## src/rtl/lsu_mem_port.sv

```systemverilog
// LSU memory port: serializes one dequeued LSQ entry into per-lane data-memory
// accesses, gathers in-order load responses and retires with one masked RF write.
module lsu_mem_port #(
   parameter int DATA_WIDTH = 16,
   parameter int ADDR_WIDTH = 8,
   parameter int LANES      = 8
) (
   input  logic                        clk,
   input  logic                        reset,
   input  logic                        req_valid,
   output logic                        req_ready,
   input  logic                        req_is_store,
   input  logic [1:0]                  req_warp_num,
   input  logic [3:0]                  req_dest_reg,
   input  logic [3:0]                  req_threads_mask,
   input  logic [LANES*ADDR_WIDTH-1:0] req_addr,
   input  logic [LANES*DATA_WIDTH-1:0] req_wdata,
   output logic                        mem_req_valid,
   input  logic                        mem_req_ready,
   output logic                        mem_we,
   output logic [ADDR_WIDTH-1:0]       mem_addr,
   output logic [DATA_WIDTH-1:0]       mem_wdata,
   input  logic                        mem_rvalid,
   input  logic [DATA_WIDTH-1:0]       mem_rdata,
   output logic                        rf_write_en,
   output logic [LANES-1:0]            rf_lane_mask,
   output logic [3:0]                  rf_reg_addr,
   output logic [1:0]                  rf_warp_num,
   output logic [LANES*DATA_WIDTH-1:0] rf_write_data,
   output logic                        done_valid,
   output logic [1:0]                  done_warp_num
);

   typedef enum logic [1:0] {IDLE = 2'd0, ISSUE = 2'd1, WAIT = 2'd2, DONE = 2'd3} state_t;

   function automatic logic [2:0] lowest_lane(input logic [LANES-1:0] m);
      logic [2:0] idx;
      idx = 3'd0;
      for (int i = LANES - 1; i >= 0; i--) begin
         if (m[i]) idx = i[2:0];
         else      idx = idx;
      end
      return idx;
   endfunction

   state_t                      state_r, state_nxt_s;
   logic                        is_store_r;
   logic [1:0]                  warp_r;
   logic [3:0]                  dest_r;
   logic [LANES-1:0]            lane_mask_r;
   logic [LANES*ADDR_WIDTH-1:0] addr_r;
   logic [LANES*DATA_WIDTH-1:0] wdata_r;
   logic [LANES*DATA_WIDTH-1:0] buf_r;
   logic [LANES-1:0]            issue_pend_r, resp_pend_r;
   logic [3:0]                  outstanding_r;

   logic [LANES-1:0]            req_lane_mask_s;
   logic [2:0]                  issue_ptr_s, resp_ptr_s;
   logic                        accept_s, issue_hs_s, issue_ld_s, resp_hs_s, rf_en_s;
   logic [LANES-1:0]            issue_pend_nxt_s, resp_pend_nxt_s;

   assign issue_ptr_s = lowest_lane(issue_pend_r);
   assign resp_ptr_s  = lowest_lane(resp_pend_r);
   assign accept_s    = (state_r == IDLE) && req_valid;
   assign issue_hs_s  = (state_r == ISSUE) && mem_req_ready;
   assign issue_ld_s  = issue_hs_s && !is_store_r;
   // Responses only count while a load request is actually in flight.
   assign resp_hs_s   = ((state_r == ISSUE) || (state_r == WAIT)) && !is_store_r
                        && mem_rvalid && (outstanding_r != 4'd0);
   assign rf_en_s     = (state_r == DONE) && !is_store_r && (lane_mask_r != {LANES{1'b0}});

   // Thread-mask expansion and pending-lane bookkeeping
   always_comb begin
      req_lane_mask_s = '0;
      for (int i = 0; i < LANES / 2; i++) begin
         req_lane_mask_s[2*i +: 2] = {2{req_threads_mask[i]}};
      end
      if (issue_hs_s) issue_pend_nxt_s = issue_pend_r & ~({{(LANES-1){1'b0}}, 1'b1} << issue_ptr_s);
      else            issue_pend_nxt_s = issue_pend_r;
      if (resp_hs_s)  resp_pend_nxt_s  = resp_pend_r & ~({{(LANES-1){1'b0}}, 1'b1} << resp_ptr_s);
      else            resp_pend_nxt_s  = resp_pend_r;
   end

   // Next-state logic
   always_comb begin
      state_nxt_s = state_r;
      case (state_r)
         IDLE: begin
            if (accept_s) state_nxt_s = (req_lane_mask_s == {LANES{1'b0}}) ? DONE : ISSUE;
            else          state_nxt_s = IDLE;
         end
         ISSUE: begin
            if (issue_hs_s && (issue_pend_nxt_s == {LANES{1'b0}})) begin
               if (is_store_r || (resp_pend_nxt_s == {LANES{1'b0}})) state_nxt_s = DONE;
               else                                                  state_nxt_s = WAIT;
            end else begin
               state_nxt_s = ISSUE;
            end
         end
         WAIT: begin
            if (resp_pend_nxt_s == {LANES{1'b0}}) state_nxt_s = DONE;
            else                                  state_nxt_s = WAIT;
         end
         DONE:    state_nxt_s = IDLE;
         default: state_nxt_s = IDLE;
      endcase
   end

   // State, latched entry, data buffer and outstanding-request counter
   always_ff @(posedge clk or negedge reset) begin
      if (!reset) begin
         state_r       <= IDLE;
         is_store_r    <= 1'b0;
         warp_r        <= 2'd0;
         dest_r        <= 4'd0;
         lane_mask_r   <= '0;
         addr_r        <= '0;
         wdata_r       <= '0;
         buf_r         <= '0;
         issue_pend_r  <= '0;
         resp_pend_r   <= '0;
         outstanding_r <= 4'd0;
      end else begin
         state_r <= state_nxt_s;
         if (accept_s) begin
            is_store_r    <= req_is_store;
            warp_r        <= req_warp_num;
            dest_r        <= req_dest_reg;
            lane_mask_r   <= req_lane_mask_s;
            addr_r        <= req_addr;
            wdata_r       <= req_wdata;
            buf_r         <= '0;
            issue_pend_r  <= req_lane_mask_s;
            resp_pend_r   <= req_is_store ? {LANES{1'b0}} : req_lane_mask_s;
            outstanding_r <= 4'd0;
         end else begin
            issue_pend_r  <= issue_pend_nxt_s;
            resp_pend_r   <= resp_pend_nxt_s;
            outstanding_r <= outstanding_r + {3'd0, issue_ld_s} - {3'd0, resp_hs_s};
            if (resp_hs_s) buf_r[resp_ptr_s*DATA_WIDTH +: DATA_WIDTH] <= mem_rdata;
            else           buf_r <= buf_r;
         end
      end
   end

   // Output decode; everything idles at 0 outside its owning state
   always_comb begin
      req_ready     = (state_r == IDLE) && reset;
      mem_req_valid = 1'b0;
      mem_we        = 1'b0;
      mem_addr      = '0;
      mem_wdata     = '0;
      rf_write_en   = 1'b0;
      rf_lane_mask  = '0;
      rf_reg_addr   = 4'd0;
      rf_warp_num   = 2'd0;
      rf_write_data = '0;
      done_valid    = 1'b0;
      done_warp_num = 2'd0;
      if (state_r == ISSUE) begin
         mem_req_valid = 1'b1;
         mem_we        = is_store_r;
         mem_addr      = addr_r[issue_ptr_s*ADDR_WIDTH +: ADDR_WIDTH];
         mem_wdata     = wdata_r[issue_ptr_s*DATA_WIDTH +: DATA_WIDTH];
      end else begin
         mem_req_valid = 1'b0;
      end
      if (state_r == DONE) begin
         done_valid    = 1'b1;
         done_warp_num = warp_r;
      end else begin
         done_valid    = 1'b0;
      end
      if (rf_en_s) begin
         rf_write_en   = 1'b1;
         rf_lane_mask  = lane_mask_r;
         rf_reg_addr   = dest_r;
         rf_warp_num   = warp_r;
         rf_write_data = buf_r;
      end else begin
         rf_write_en   = 1'b0;
      end
   end

endmodule

```

## config.mk

```make
export PLATFORM = ihp-sg13g2
export DESIGN_NAME = lsu_mem_port
export DESIGN_NICKNAME = d
export VERILOG_FILES = /design/src/rtl/lsu_mem_port.sv
export SDC_FILE = /design/constraint.sdc
export NUM_CORES = 1
export LEC_CHECK = 0
export ABC_CLOCK_PERIOD_IN_PS = 1250
export BUFFER_PORTS_ARGS = -buffer_cell sg13g2_buf_1
export CORE_ASPECT_RATIO = 1.1
export CORE_UTILIZATION = 50
export DETAILED_ROUTE_END_ITERATION = 8
export GPL_ROUTABILITY_DRIVEN = 0
export GPL_TIMING_DRIVEN = 0
export PLACE_DENSITY_LB_ADDON = 0.05
export SETUP_SLACK_MARGIN = 0.4
export SLEW_MARGIN = 20
export SYNTH_ARGS = -nofsm -noshare
export SYNTH_HDL_FRONTEND = slang
export SYNTH_SLANG_ARGS = --single-unit
```

## constraint.sdc

```tcl
create_clock -name clk -period 1.25 [get_ports clk]
set_input_delay 0.1875 -clock clk [delete_from_list [all_inputs] [get_ports clk]]
set_output_delay 0.1875 -clock clk [all_outputs]
set_load 0.005 [all_outputs]
```

# Word-level counts from Yosys, hierarchy flattened
# Index checks and enable logic that the tools add are counted.
dict set report word_totals {
  ff_bits 356
  out_inout_bits 173
  word_cells 89
  in_bits 224
}
dict set report op_classes {
  mux 42
  shifts 6
  add_sub_neg 3
  n_reduce_logical 20
  bitwise 4
  n_eq_ne 3
}
# op n
set ops {}
lappend ops {{$mux W128} 3}
lappend ops {{$bwmux W128} 1}
lappend ops {{$shift A16 B34 Y128 const A} 1}
lappend ops {{$shiftx A128 B8 Y16} 1}
lappend ops {{$shiftx A16 B34 Y128} 1}
lappend ops {{$shiftx A64 B7 Y8} 1}
lappend ops {{$mux W8} 7}
lappend ops {{$mux W3} 16}
lappend ops {{$neg A7 Y34} 1}
lappend ops {{$logic_not A8 Y1} 3}
lappend ops {{$and A8 B8 Y8} 2}
lappend ops {{$mux W16} 1}
lappend ops {{$not A8 Y8} 2}
lappend ops {{$shl A1 B3 Y8 const A} 2}
lappend ops {{$logic_and A1 B1 Y1} 10}
lappend ops {{$mux W2} 5}
lappend ops {{$mux W4} 2}
lappend ops {{$pmux W2 S4} 1}
lappend ops {{$reduce_bool A8 Y1} 1}
lappend ops {{$mux W1} 6}
lappend ops {{$add A4 B1 Y4} 1}
lappend ops {{$eq A2 B2 Y1 const B} 2}
lappend ops {{$reduce_bool A4 Y1} 1}
lappend ops {{$sub A4 B1 Y4} 1}
lappend ops {{other kinds (5)} 6}

# Logic depth before layout (Yosys ltp)
# Gate-level depths: netlist (run 1).
dict set report depth {
  word_depth 17
  mapped_depth 11
  ltp_nobuf 7
}

# Worst setup path after synthesis (run 1)
# No wires, ideal clock.
dict set report synth_path {
  path_type {flip-flop to output port}
  start {register issue_pend_r[4]}
  end {output port mem_addr[0]}
  arrival_ns 1.171
  required_ns 1.062
  slack_ns -0.108
  path_buffers 5
  stages_incl_launch_ff 12
  cell_sequence {dfrbpq_1 -> buf_4 -> or2_1 -> buf_2 -> o21ai_1 -> nor3_1 -> or2_1 -> buf_2 -> buf_8 -> buf_8 -> a221oi_1 -> a221oi_1}
}
dict set report synth_between {
  elab_chain_len 7
}
# item line_no
set synth_rtl {}
lappend synth_rtl {{from (decl)} 54} ;# logic [LANES-1:0] issue_pend_r, resp_pend_r;
lappend synth_rtl {{from (signal assigned)} 133} ;# issue_pend_r <= req_lane_mask_s;
lappend synth_rtl {{from (signal assigned)} 137} ;# issue_pend_r <= issue_pend_nxt_s;
lappend synth_rtl {{$mux W3 (5 in series)} 40} ;# if (m[i]) idx = i[2:0];
lappend synth_rtl {{$shiftx A64 B7 Y8} 163} ;# mem_addr = addr_r[issue_ptr_s*ADDR_WIDTH +: ADDR_WIDTH];
lappend synth_rtl {{$mux W8} 160} ;# if (state_r == ISSUE) begin
lappend synth_rtl {{to (decl)} 21} ;# output logic [ADDR_WIDTH-1:0] mem_addr,
# Every way passes these cells.

# Final worst setup path (run 1)
dict set report layout_path {
  start {register issue_pend_r[4]}
  end {register issue_pend_r[5]}
}
dict set report layout_between {
  elab_chain_len 10
}
# item line_no
set layout_rtl {}
lappend layout_rtl {{$mux W3 (5 in series)} 40}
lappend layout_rtl {{$shl A1 B3 Y8} 78} ;# if (issue_hs_s) issue_pend_nxt_s = issue_pend_r & ~({{(LANES-1){1'b0}}, 1'b1} << issue_ptr_s);
lappend layout_rtl {{$not A8 Y8} 78}
lappend layout_rtl {{$and A8 B8 Y8} 78}
lappend layout_rtl {{$mux W8} 78}
lappend layout_rtl {{$mux W8} 125} ;# if (accept_s) begin
# Every way passes these cells.
# A chain may end at the register's enable or synchronous reset.

==> run metrics, run 1 <==
Worst Max-Slew Pin Slew=0.3745 ns; number of well taps=0; setup repair after global routing missed its margin=yes; GRT Util Overall=0.1348; Min-Delay Path Class=in -> reg; relative slew slack=0.8506; main flop type after synthesis=dfrbpq_1; Worst-path clk slew=0.03 ns; count of synthesis-stage warnings from yosys=1; status=complete, but fails checks; vias in the first global route=between 15000 and 20000; WS Path Type=reg -> reg; critical path launch point type=flip-flop; gate count after technology mapping=~1600; number of maximum-capacitance constraint violations=0; worst-case reg-to-reg path depth=32; power consumption=56.05 mW; Hold Worst Slack=0.04237 ns; Clock Latency Late Sink=0.33 ns; Antenna Violating Nets Remaining=0; Worst path max stage delay=0.18 ns; fin. max-slew vios=0; share of the clock period used by the worst path after layout=2.027; destination of the worst hold path=wdata_r[126]; crit path max fanout=2; H-tree depth reported by CTS=3; pins over their fanout limit=0; Die Outline Area=approximately 80000 um2; nets in the synthesized netlist=1799; TritonCTS buffer count=54; routed length per placed instance=37.27 um; depth of the worst hold-timing path=2; total wire length after detailed routing=about 85 mm; fraction of final layout cells sized beyond drive strength 1=0.1993; Worst Skew=about 0.013 ns; Min-Delay Startpoint=req_wdata[126]; PnR worst setup slack=-1.284 ns; placed wire-length estimate=about 66 mm; core area=60460 um2; TritonCTS clock tree=done; wire length of the first global-routing pass=120.1 mm; critical path arrival=2.74 ns; total of flip-flops plus latches after synthesis=353; sequential area share after synthesis=0.5651; initial DRC count=just over 1000; violated checks=negative setup slack; maximum clock frequency=394.7 MHz; library cells used by synthesis=31; Pleak=roughly 1500 nW; y dimension of the die=294.5 um; data required time at the worst endpoint=about 1.5 ns; Die X=270.9 um; number of nets at the end of the flow=2499; Ant. Diodes=0; mean instance size in the synthesized netlist=between 15 and 20 um2; CTS Buffer Depth=3; Final setup violation count=347; Sink Count=353; beginning of the worst register-to-register path=issue_pend_r[4]; element type at the critical path end=flip-flop; number of vias per cell after detailed routing=6.478; Fill cells=roughly 2700; global-route congestion overflow total=0; row cnt=68; Max rail drop VDD=0.02358 V; worst setup slack for register-to-register paths=-1.28 ns; final hold violations=0; number of antenna violations at the first check in global routing=0; pin count of the biggest net entering global routing=9; power density over cell area=1328 nW/um2; Initial Util=0.5062; iteration count of the initial detailed-routing pass=5; cell at the slowest stage of the critical path=dfrbpq_1; Area Overhead vs Synth=37.88%; capture point of the worst reg-to-reg path=issue_pend_r[5]; cell with the most instances on the worst path=buf_1; total via count in the routed design=14757; Final min period=2.534 ns; I/O Buffers=between 300 and 400; number of placed I/O pins=between 300 and 400; clock root buffer master=buf_8; number of DRC violations after detailed routing=0; cell area after synthesis=30600 um2
[power by group]
part           internal, mW  total (mW)  switching [mW]
sequential             22.3        24.0            1.79
clock                  6.19        9.54            3.34
combinational          12.7        22.5            9.81
total                  41.1        56.0            14.9
[worst max-delay path by stage]
stage | end | slack (ns) | startpoint | cells after the start
final | issue_pend_r[5] | -1.28 | issue_pend_r[4] | 32
after global routing | issue_pend_r[5] | -1.44 | issue_pend_r[4] | 32
after CTS | issue_pend_r[5] | -1.02 | issue_pend_r[4] | 32
after global placement | buf_r[70] | -7.53 | reset | 1
after detailed placement | rf_write_data[96] | -1.48 | state_r[0] | 11
after floorplan | mem_addr[0] | -0.1 | issue_pend_r[4] | 11
[cell usage in the layout, fill, tap and decap left out, types with 16 or more instances in the layout]
cell type / n
nor2_1: 22
mux2_1: 248
buf_16: 119
o21ai_1: 145
dfrbpq_1: 352
buf_4: 40
nand4_1: 20
a221oi_1: 73
nand3_1: 103
buf_8: 86
and2_1: 135
inv_1: 32
nand2_1: 175
buf_2: 161
buf_1: 458
nand2_2: 16
a21oi_1: 21
[metal layers]
layer / wire, um / vias to the layer above / track usage / share of wire
Metal1: - / 7204 / - / -
Metal2: 44090 / 7072 / 0.3378 / 0.52
Metal5: 3 / - / 0 / 0.000035
Metal3: 37160 / 479 / 0.2106 / 0.44
Metal4: 3654 / 2 / 0.003626 / 0.043
[cells in the mapped netlist (20+ instances only)]
library cell	n	share of area
and2_1	143	0.042
dfrbpq_1	353	0.57
buf_2	45	0.013
inv_1	32	0.0057
nand2_1	191	0.045
buf_1	103	0.024
a21oi_1	25	0.0074
o21ai_1	145	0.043
nor2_1	22	0.0052
a221oi_1	73	0.035
nand4_1	20	0.0071
nand3_1	103	0.031
mux2_1	248	0.15
[timing repair]
item | in CTS | in global routing
setup buffers | 43 | 41
endpoints found under the hold margin | 0 | 1
setup endpoints to repair | 789 | 817
pin swaps | 74 | 59
gates resized for setup | 300 | 120
hold buffers | 0 | 1
[cell families (layout without fill, tap and decap cells)]
kind of cell,Yosys count,in the layout,synth area share
AOI/OAI and AO/OA,250,250,0.08787
xor gates and xnor gates,5,5,0.002372
buffers and inverters,195,898,0.05206
DFF,353,353,0.5651
muxes,248,248,0.1470
and+or+nand+nor,524,524,0.1456
[state kept, by name, summed over array words and instances, names as in the netlist]
| signal | cells |
|---|---|
| buf_r | 128 |
| wdata_r | 128 |
| addr_r | 64 |
| issue_pend_r | 8 |
| resp_pend_r | 8 |
| dest_r | 4 |
| lane_mask_r | 4 |
| outstanding_r | 4 |
| state_r | 2 |
| warp_r | 2 |
| is_store_r | 1 |
[metrics by stage]
step	area [um2]	setup slack, ns	setup TNS [ns]	util	cells
finish	42190	-1.284	-97.81	0.6979	2278
global route	42190	-1.442	-137.35	0.6979	2278
CTS	41210	-1.016	-130.31	0.6817	2236
detailed placement	36820	-1.477	-290.67	0.6090	2134
global placement	35520	-7.532	-2612.18	0.5875	1955
floorplan	32760	-0.09986	-2.267	-	1575
[layout make-up]
| cell class | count | area, um2 | share of cell area |
|---|---|---|---|
| clock buffer | 58 | 2435 | 0.05771 |
| clock inverter | 1 | 5.443 | 0.0001290 |
| inverter | 32 | 176.0 | 0.004171 |
| buffer | 163 | 3738 | 0.08859 |
| sequential | 353 | 17290 | 0.4099 |
| timing repair buffer | 644 | 6635 | 0.1573 |
| multi-input combinational | 1027 | 11910 | 0.2822 |
[critical path: cells and delay by family, from the launching register on]
| kind | cells | cell delay [ns] |
|---|---|---|
| simple gates | 5 | 0.31 |
| buf+inv | 26 | 1.77 |
| compound gates | 1 | 0.15 |
| flops | 1 | 0.18 |
Note: power is estimated with default switching activity, not from simulation.
==> run 2: changes to the inputs <==
- ABC_AREA: not set -> 1
- CORE_UTILIZATION: 50 -> 49
- TNS_END_PERCENT: not set -> 100
==> run metrics, run 2 <==
status=complete, but fails checks; violated checks=negative setup slack; global-route congestion overflow total=0 (unchanged); number of vias per cell after detailed routing=6.069 (-6.3%); Pleak=1468 nW (-5.1%); PnR worst setup slack=-0.8127 ns (+0.4708 ns); number of maximum-capacitance constraint violations=0 (unchanged); cell area after synthesis=29850 um2 (-2.4%); total wire length after detailed routing=84.67 mm (-0.27%); final hold violations=0 (unchanged); Die X=270.3 um (-0.20%); TritonCTS clock tree=done; depth of the worst hold-timing path=3 (+1); fin. max-slew vios=0 (unchanged); registers with the most flip-flops=buf_r (128), wdata_r (128), addr_r (64); Post-DP Area=36010 um2 (-2.2%); wire length of the first global-routing pass=116.8 mm (-2.7%); total negative slack=-136.49 ns (-38.68 ns); Clock Latency Late Sink=0.33 ns (about the same); number of DRC violations after detailed routing=0 (unchanged); Ant. Diodes=0 (unchanged); number of nets at the end of the flow=2610 (+4.4%); routed length per placed instance=35.44 um (-4.9%); WS Path Type=reg -> reg; relative slew slack=0.8723 (+0.02170); number of well taps=0 (unchanged); Worst Skew=0.006750 ns (-0.006331 ns); pins over their fanout limit=0 (unchanged); critical path arrival=2.28 ns (-0.46 ns); most frequent cell after synthesis=dfrbpq_1; number of placed I/O pins=397 (unchanged); clock root buffer master=buf_8; Fill cells=2516 (-5.7%); nets in the synthesized netlist=1826 (+1.5%); leading post-synthesis cells by cell area=dfrbpq_1 (58%), mux2_1 (12%), nand2_1 (6.7%); element type at the critical path end=flip-flop; placed wire-length estimate=65.61 mm (-1.3%); Final setup violation count=513 (+48%); dominant delay contributor by cell family on the critical path=simple AND/OR/NAND/NOR gates; main flop type after synthesis=dfrbpq_1; Initial Util=0.4948 (-0.01136); Synth area leader=dfrbpq_1; GRT Util Overall=0.1315 (-0.003260); maximum clock frequency=484.8 MHz (+23%); count of synthesis-stage warnings from yosys=1 (unchanged); critical path launch point type=flip-flop; I/O Buffers=396 (+4.2%); count of buffering cells on the critical path with inverters included=12 (-54%); Area Overhead vs Synth=47.09%; H-tree depth reported by CTS=3 (unchanged); commonest cells in the netlist=dfrbpq_1 (353), nand2_1 (277), mux2_1 (196); share of the clock period used by the worst path after layout=1.650 (-0.3767); number of antenna violations at the first check in global routing=0 (unchanged); iteration count of the initial detailed-routing pass=5 (unchanged); logic depth of the worst setup path including buffers=27 (-16%); TritonCTS buffer count=54 (unchanged); Die Outline Area=79450 um2 (-0.40%); crit path max fanout=3 (+1); mean instance size in the synthesized netlist=18.64 um2 (-4.1%); Worst-path clk slew=0.03 ns (about the same); top library cells by usage in the layout, fill and taps aside=buf_1 (507), dfrbpq_1 (342), mux2_1 (196); Sink Count=353 (unchanged); library cells used by synthesis=29 (-6.5%); Worst Max-Slew Pin Slew=0.3201 ns (-0.05440 ns); worst-case reg-to-reg path depth=27 (-16%); CTS Buffer Depth=3 (unchanged); fraction of synthesized cell area taken by the top area cell type=0.5793 (+0.01418); row cnt=68 (unchanged); vias in the first global route=14649 (-3.7%); cell at the slowest stage of the critical path=dfrbpq_2; total via count in the routed design=14499 (-1.7%); core area=60330 um2 (-0.20%); Min-Delay Path Class=in -> reg; Antenna Violating Nets Remaining=0 (unchanged); power density over cell area=1327 nW/um2 (-0.11%); sequential area share after synthesis=0.5793 (+0.01418); Worst path max stage delay=0.20 ns (+0.02 ns); y dimension of the die=293.9 um (-0.20%); most common cell after layout, fill and taps aside=buf_1; minimum setup slack after placement=-1.135 ns (+0.3413 ns); pin count of the biggest net entering global routing=11 (+2); data required time at the worst endpoint=1.46 ns (about the same); Final min period=2.063 ns (-0.4708 ns); initial DRC count=840 (-17%); area of all placed cells without fillers=43910 um2 (+4.1%); setup repair after global routing missed its margin=yes; worst setup slack for register-to-register paths=-0.81 ns (+0.47 ns); fraction of final layout cells sized beyond drive strength 1=0.2884 (+0.08911); Max rail drop VDD=0.03904 V (+66%); total of flip-flops plus latches after synthesis=353 (unchanged); gate count after technology mapping=1602 (+1.7%)
==> run 2: area by class of cell <==
cell class,instances,area (um2),share of cell area
Sequential cell,353,17310,0.3943
Inverter,106,660.4,0.01504
Clock inverter,1,5.443,0.0001240
Timing Repair Buffer,728,8462,0.1927
Buffer,113,3290,0.07491
Multi-Input combinational cell,1030,11750,0.2675
Clock buffer,58,2435,0.05545
==> run 2: where the power goes <==
part           switching (mW)  internal (mW)
sequential               1.59           21.6
combinational            11.4           14.2
clock                    3.37           6.19
==> run 2: logic make-up (layout without fill, tap and decap cells) <==
kind of cell | count (synthesis) | count (layout) | synth area share
AND/OR/NAND/NOR | 625 | 625 | 0.1764
flip-flops | 353 | 353 | 0.5793
buffers and inverters | 219 | 1006 | 0.05652
AO/OA/AOI/OAI | 205 | 205 | 0.06673
multiplexers | 196 | 196 | 0.1191
XOR/XNOR | 4 | 4 | 0.001945
==> run 2: worst paths after layout <==
path,start,end
setup reg to reg,issue_pend_r[7],state_r[0]
min in group asynchronous,reset,wdata_r[53]
hold / removal,req_warp_num[1],warp_r[1]
setup / recovery,issue_pend_r[7],state_r[0]
hold reg to reg,buf_r[91],buf_r[91]
max in group asynchronous,reset,wdata_r[113]
==> run 2: through the flow <==
stage / util / hold WS, ns / power [mW] / instances
after floorplan: - / 0.2648 / 35.00 / 1602
after global placement: 0.5783 / 0.2740 / 40.33 / 1998
after CTS: 0.6694 / 0.01048 / 53.94 / 2257
final: 0.7278 / 0.04150 / 58.27 / 2389
after detailed placement: 0.5969 / 0.2780 / 41.15 / 2153
after global routing: 0.7278 / 0.003942 / 60.48 / 2389
==> run 2: worst register-to-register path: cells and delay by family, from the launching register on <==
| family | cells | stage delay [ns] |
|---|---|---|
| simple gates | 15 | 0.96 |
| buf+inv | 12 | 0.79 |
| flops | 1 | 0.20 |
==> run 2: timing repair <==
action                                  4_1_cts  5_1_grt
resized for setup                           252      357
hold buffers                                  0        1
setup buffers                                45      129
endpoints found under the setup margin      740      793
endpoints found under the hold margin         0        1
pin swaps                                    56       80
==> run 2: layer usage <==
metal   GRT usage  up-vias  wire, um
Metal3     0.2030      299     36120
Metal5          0        -         0
Metal4  0.0009780        0      2324
Metal1          -     7265         -
Metal2     0.3355     6935     46230
==> run 3: changes to the inputs <==
- ABC_CLOCK_PERIOD_IN_PS: 1250 -> 2650
- CORE_ASPECT_RATIO: 1.1 -> 0.7
- CORE_UTILIZATION: 49 -> 59
- clock period: 1.25 -> 2.65 ns (I/O delays scaled with it)
==> run metrics, run 3 (synthesis gave the netlist of run 2 again) <==
global-route congestion overflow total=0 (unchanged); Ant. Diodes=0 (unchanged); relative slew slack=0.8467 (-0.02560); final core occ=0.7505 (+0.02263); total wire length after detailed routing=81.51 mm (-3.7%); CTS Buffer Depth=3 (unchanged); number of nets at the end of the flow=2457 (-5.9%); maximum clock frequency=around 460 MHz; Worst Skew=0.01150 ns (+0.004748 ns); Post-DP Area=33880 um2 (-5.9%); TritonCTS buffer count=54 (unchanged); core area=49700 um2 (-18%); number of maximum-capacitance constraint violations=0 (unchanged); critical path arrival=1.78 ns (-0.50 ns); H-tree depth reported by CTS=3 (unchanged); Hold Worst Slack=0.2397 ns (+0.1982 ns); element type at the critical path end=output pin; Max rail drop VDD=0.01049 V (-73%); Die Outline Area=67820 um2 (-15%); Initial Util=0.6007 (+0.1059); critical path cell sequence=nor2_2 > inv_2 > a21oi_2 > nor2b_1 > buf_2 > buf_2 > a21oi_2 > buf_1 > buf_4 > nand2_1 > nand4_1 > and3_1 > buf_1; Pleak=1051 nW (-28%); Fill cells=2093 (-17%); Final min period=between 2 and 2.5 ns; power density over cell area=639.8 nW/um2 (-52%); crit path max fanout=8 (+5); vias in the first global route=14889 (+1.6%); Die X=303.9 um (+12%); status=finished clean; setup repair after global routing missed its margin=yes; I/O Buffers=396 (unchanged); Final setup violation count=0 (-100%); share of the clock period used by the worst path after layout=0.8230; Worst-path clk slew=0.03 ns (about the same); number of vias per cell after detailed routing=6.294 (+3.7%); power consumption=23.86 mW (-59%); Min-Delay Path Class=in -> reg; total negative slack=0 ns (+136.49 ns); y dimension of the die=223.2 um (-24%); count of placed standard cells including taps=2157 (+0.19%); Finished Layout Cells=2236 (-6.4%); WS Path Type=reg -> out; total via count in the routed design=14073 (-2.9%); top library cells by usage in the layout, fill and taps aside=buf_1 (593), dfrbpq_1 (348), nand2_1 (265); routed length per placed instance=36.45 um (+2.9%); Worst Max-Slew Pin Slew=0.3843 ns (+0.06418 ns); GRT Util Overall=0.1532 (+0.02167); placed wire-length estimate=66.47 mm (+1.3%); data required time at the worst endpoint=2.25 ns (+0.79 ns); cell at the slowest stage of the critical path=buf_4; Antenna Violating Nets Remaining=0 (unchanged); most common cell after layout, fill and taps aside=buf_1; area of all placed cells without fillers=37300 um2 (-15%); initial DRC count=876 (+4.3%); Sink Count=353 (unchanged); Clock Latency Late Sink=0.33 ns (about the same); number of antenna violations at the first check in global routing=0 (unchanged); TritonCTS clock tree=done; wire length of the first global-routing pass=118.2 mm (+1.2%); minimum setup slack after placement=0.09328 ns (+1.229 ns); number of placed I/O pins=397 (unchanged); fin. max-slew vios=0 (unchanged); Area Overhead vs Synth=24.93%; clock root buffer master=buf_8; pins over their fanout limit=0 (unchanged); PnR worst setup slack=0.4691 ns (+1.282 ns); registers with the most flip-flops=buf_r (128), wdata_r (128), addr_r (64); number of DRC violations after detailed routing=0 (unchanged); critical path launch point type=flip-flop; Worst path max stage delay=0.20 ns (about the same); iteration count of the initial detailed-routing pass=5 (unchanged); number of well taps=0 (unchanged); row cnt=49 (-28%); fraction of final layout cells sized beyond drive strength 1=0.09705 (-0.1914); final hold violations=0 (unchanged); pin count of the biggest net entering global routing=9 (-2)
-- run 3: worst paths after layout --
kind	start	to	slack (ns)	cells after the start
min	req_warp_num[1]	warp_r[1]	0.24	3
max in group asynchronous	reset	lane_mask_r[1]	1.31	5
max	issue_pend_r[6]	mem_wdata[15]	0.47	13
max reg2reg	resp_pend_r[6]	buf_r[108]	0.56	16
min reg2reg	buf_r[85]	buf_r[85]	0.29	2
min in group asynchronous	reset	buf_r[3]	0.74	3
-- run 3: worst max-delay path: cells and delay by family (launching register included) --
kind	cells	cell delay (ns)
compound gates	2	0.17
flops	1	0.19
simple gates	5	0.41
buf+inv	6	0.69
-- run 3: report_power, final --
part,internal (mW),switching (mW),total [mW]
combinational,3.78,4.67,8.45
sequential,10.2,0.733,10.9
clock,2.92,1.59,4.51
-- run 3: layer usage --
metal	vias up	global-route usage	wire length, um
Metal1	6937	-	-
Metal2	6760	0.3345	37930
Metal3	368	0.2773	40920
Metal4	8	0.004075	2605
Metal5	-	0.001404	52
-- run 3: final cells by class --
class / instances / area, um2 / share of cell area
Timing Repair Buffer: 575 / 4676 / 0.1254
Buffer: 113 / 1312 / 0.03517
Clock buffer: 58 / 2435 / 0.06528
Clock inverter: 1 / 5.443 / 0.0001459
Inverter: 106 / 600.6 / 0.01610
Sequential cell: 353 / 17300 / 0.4639
Multi-Input combinational cell: 1030 / 10970 / 0.2940
-- run 3: what timing repair did --
action,CTS,global route
setup buffers,8,12
setup endpoints to repair,88,107
pin swaps,6,17
gates resized for setup,80,71
hold buffers,0,0
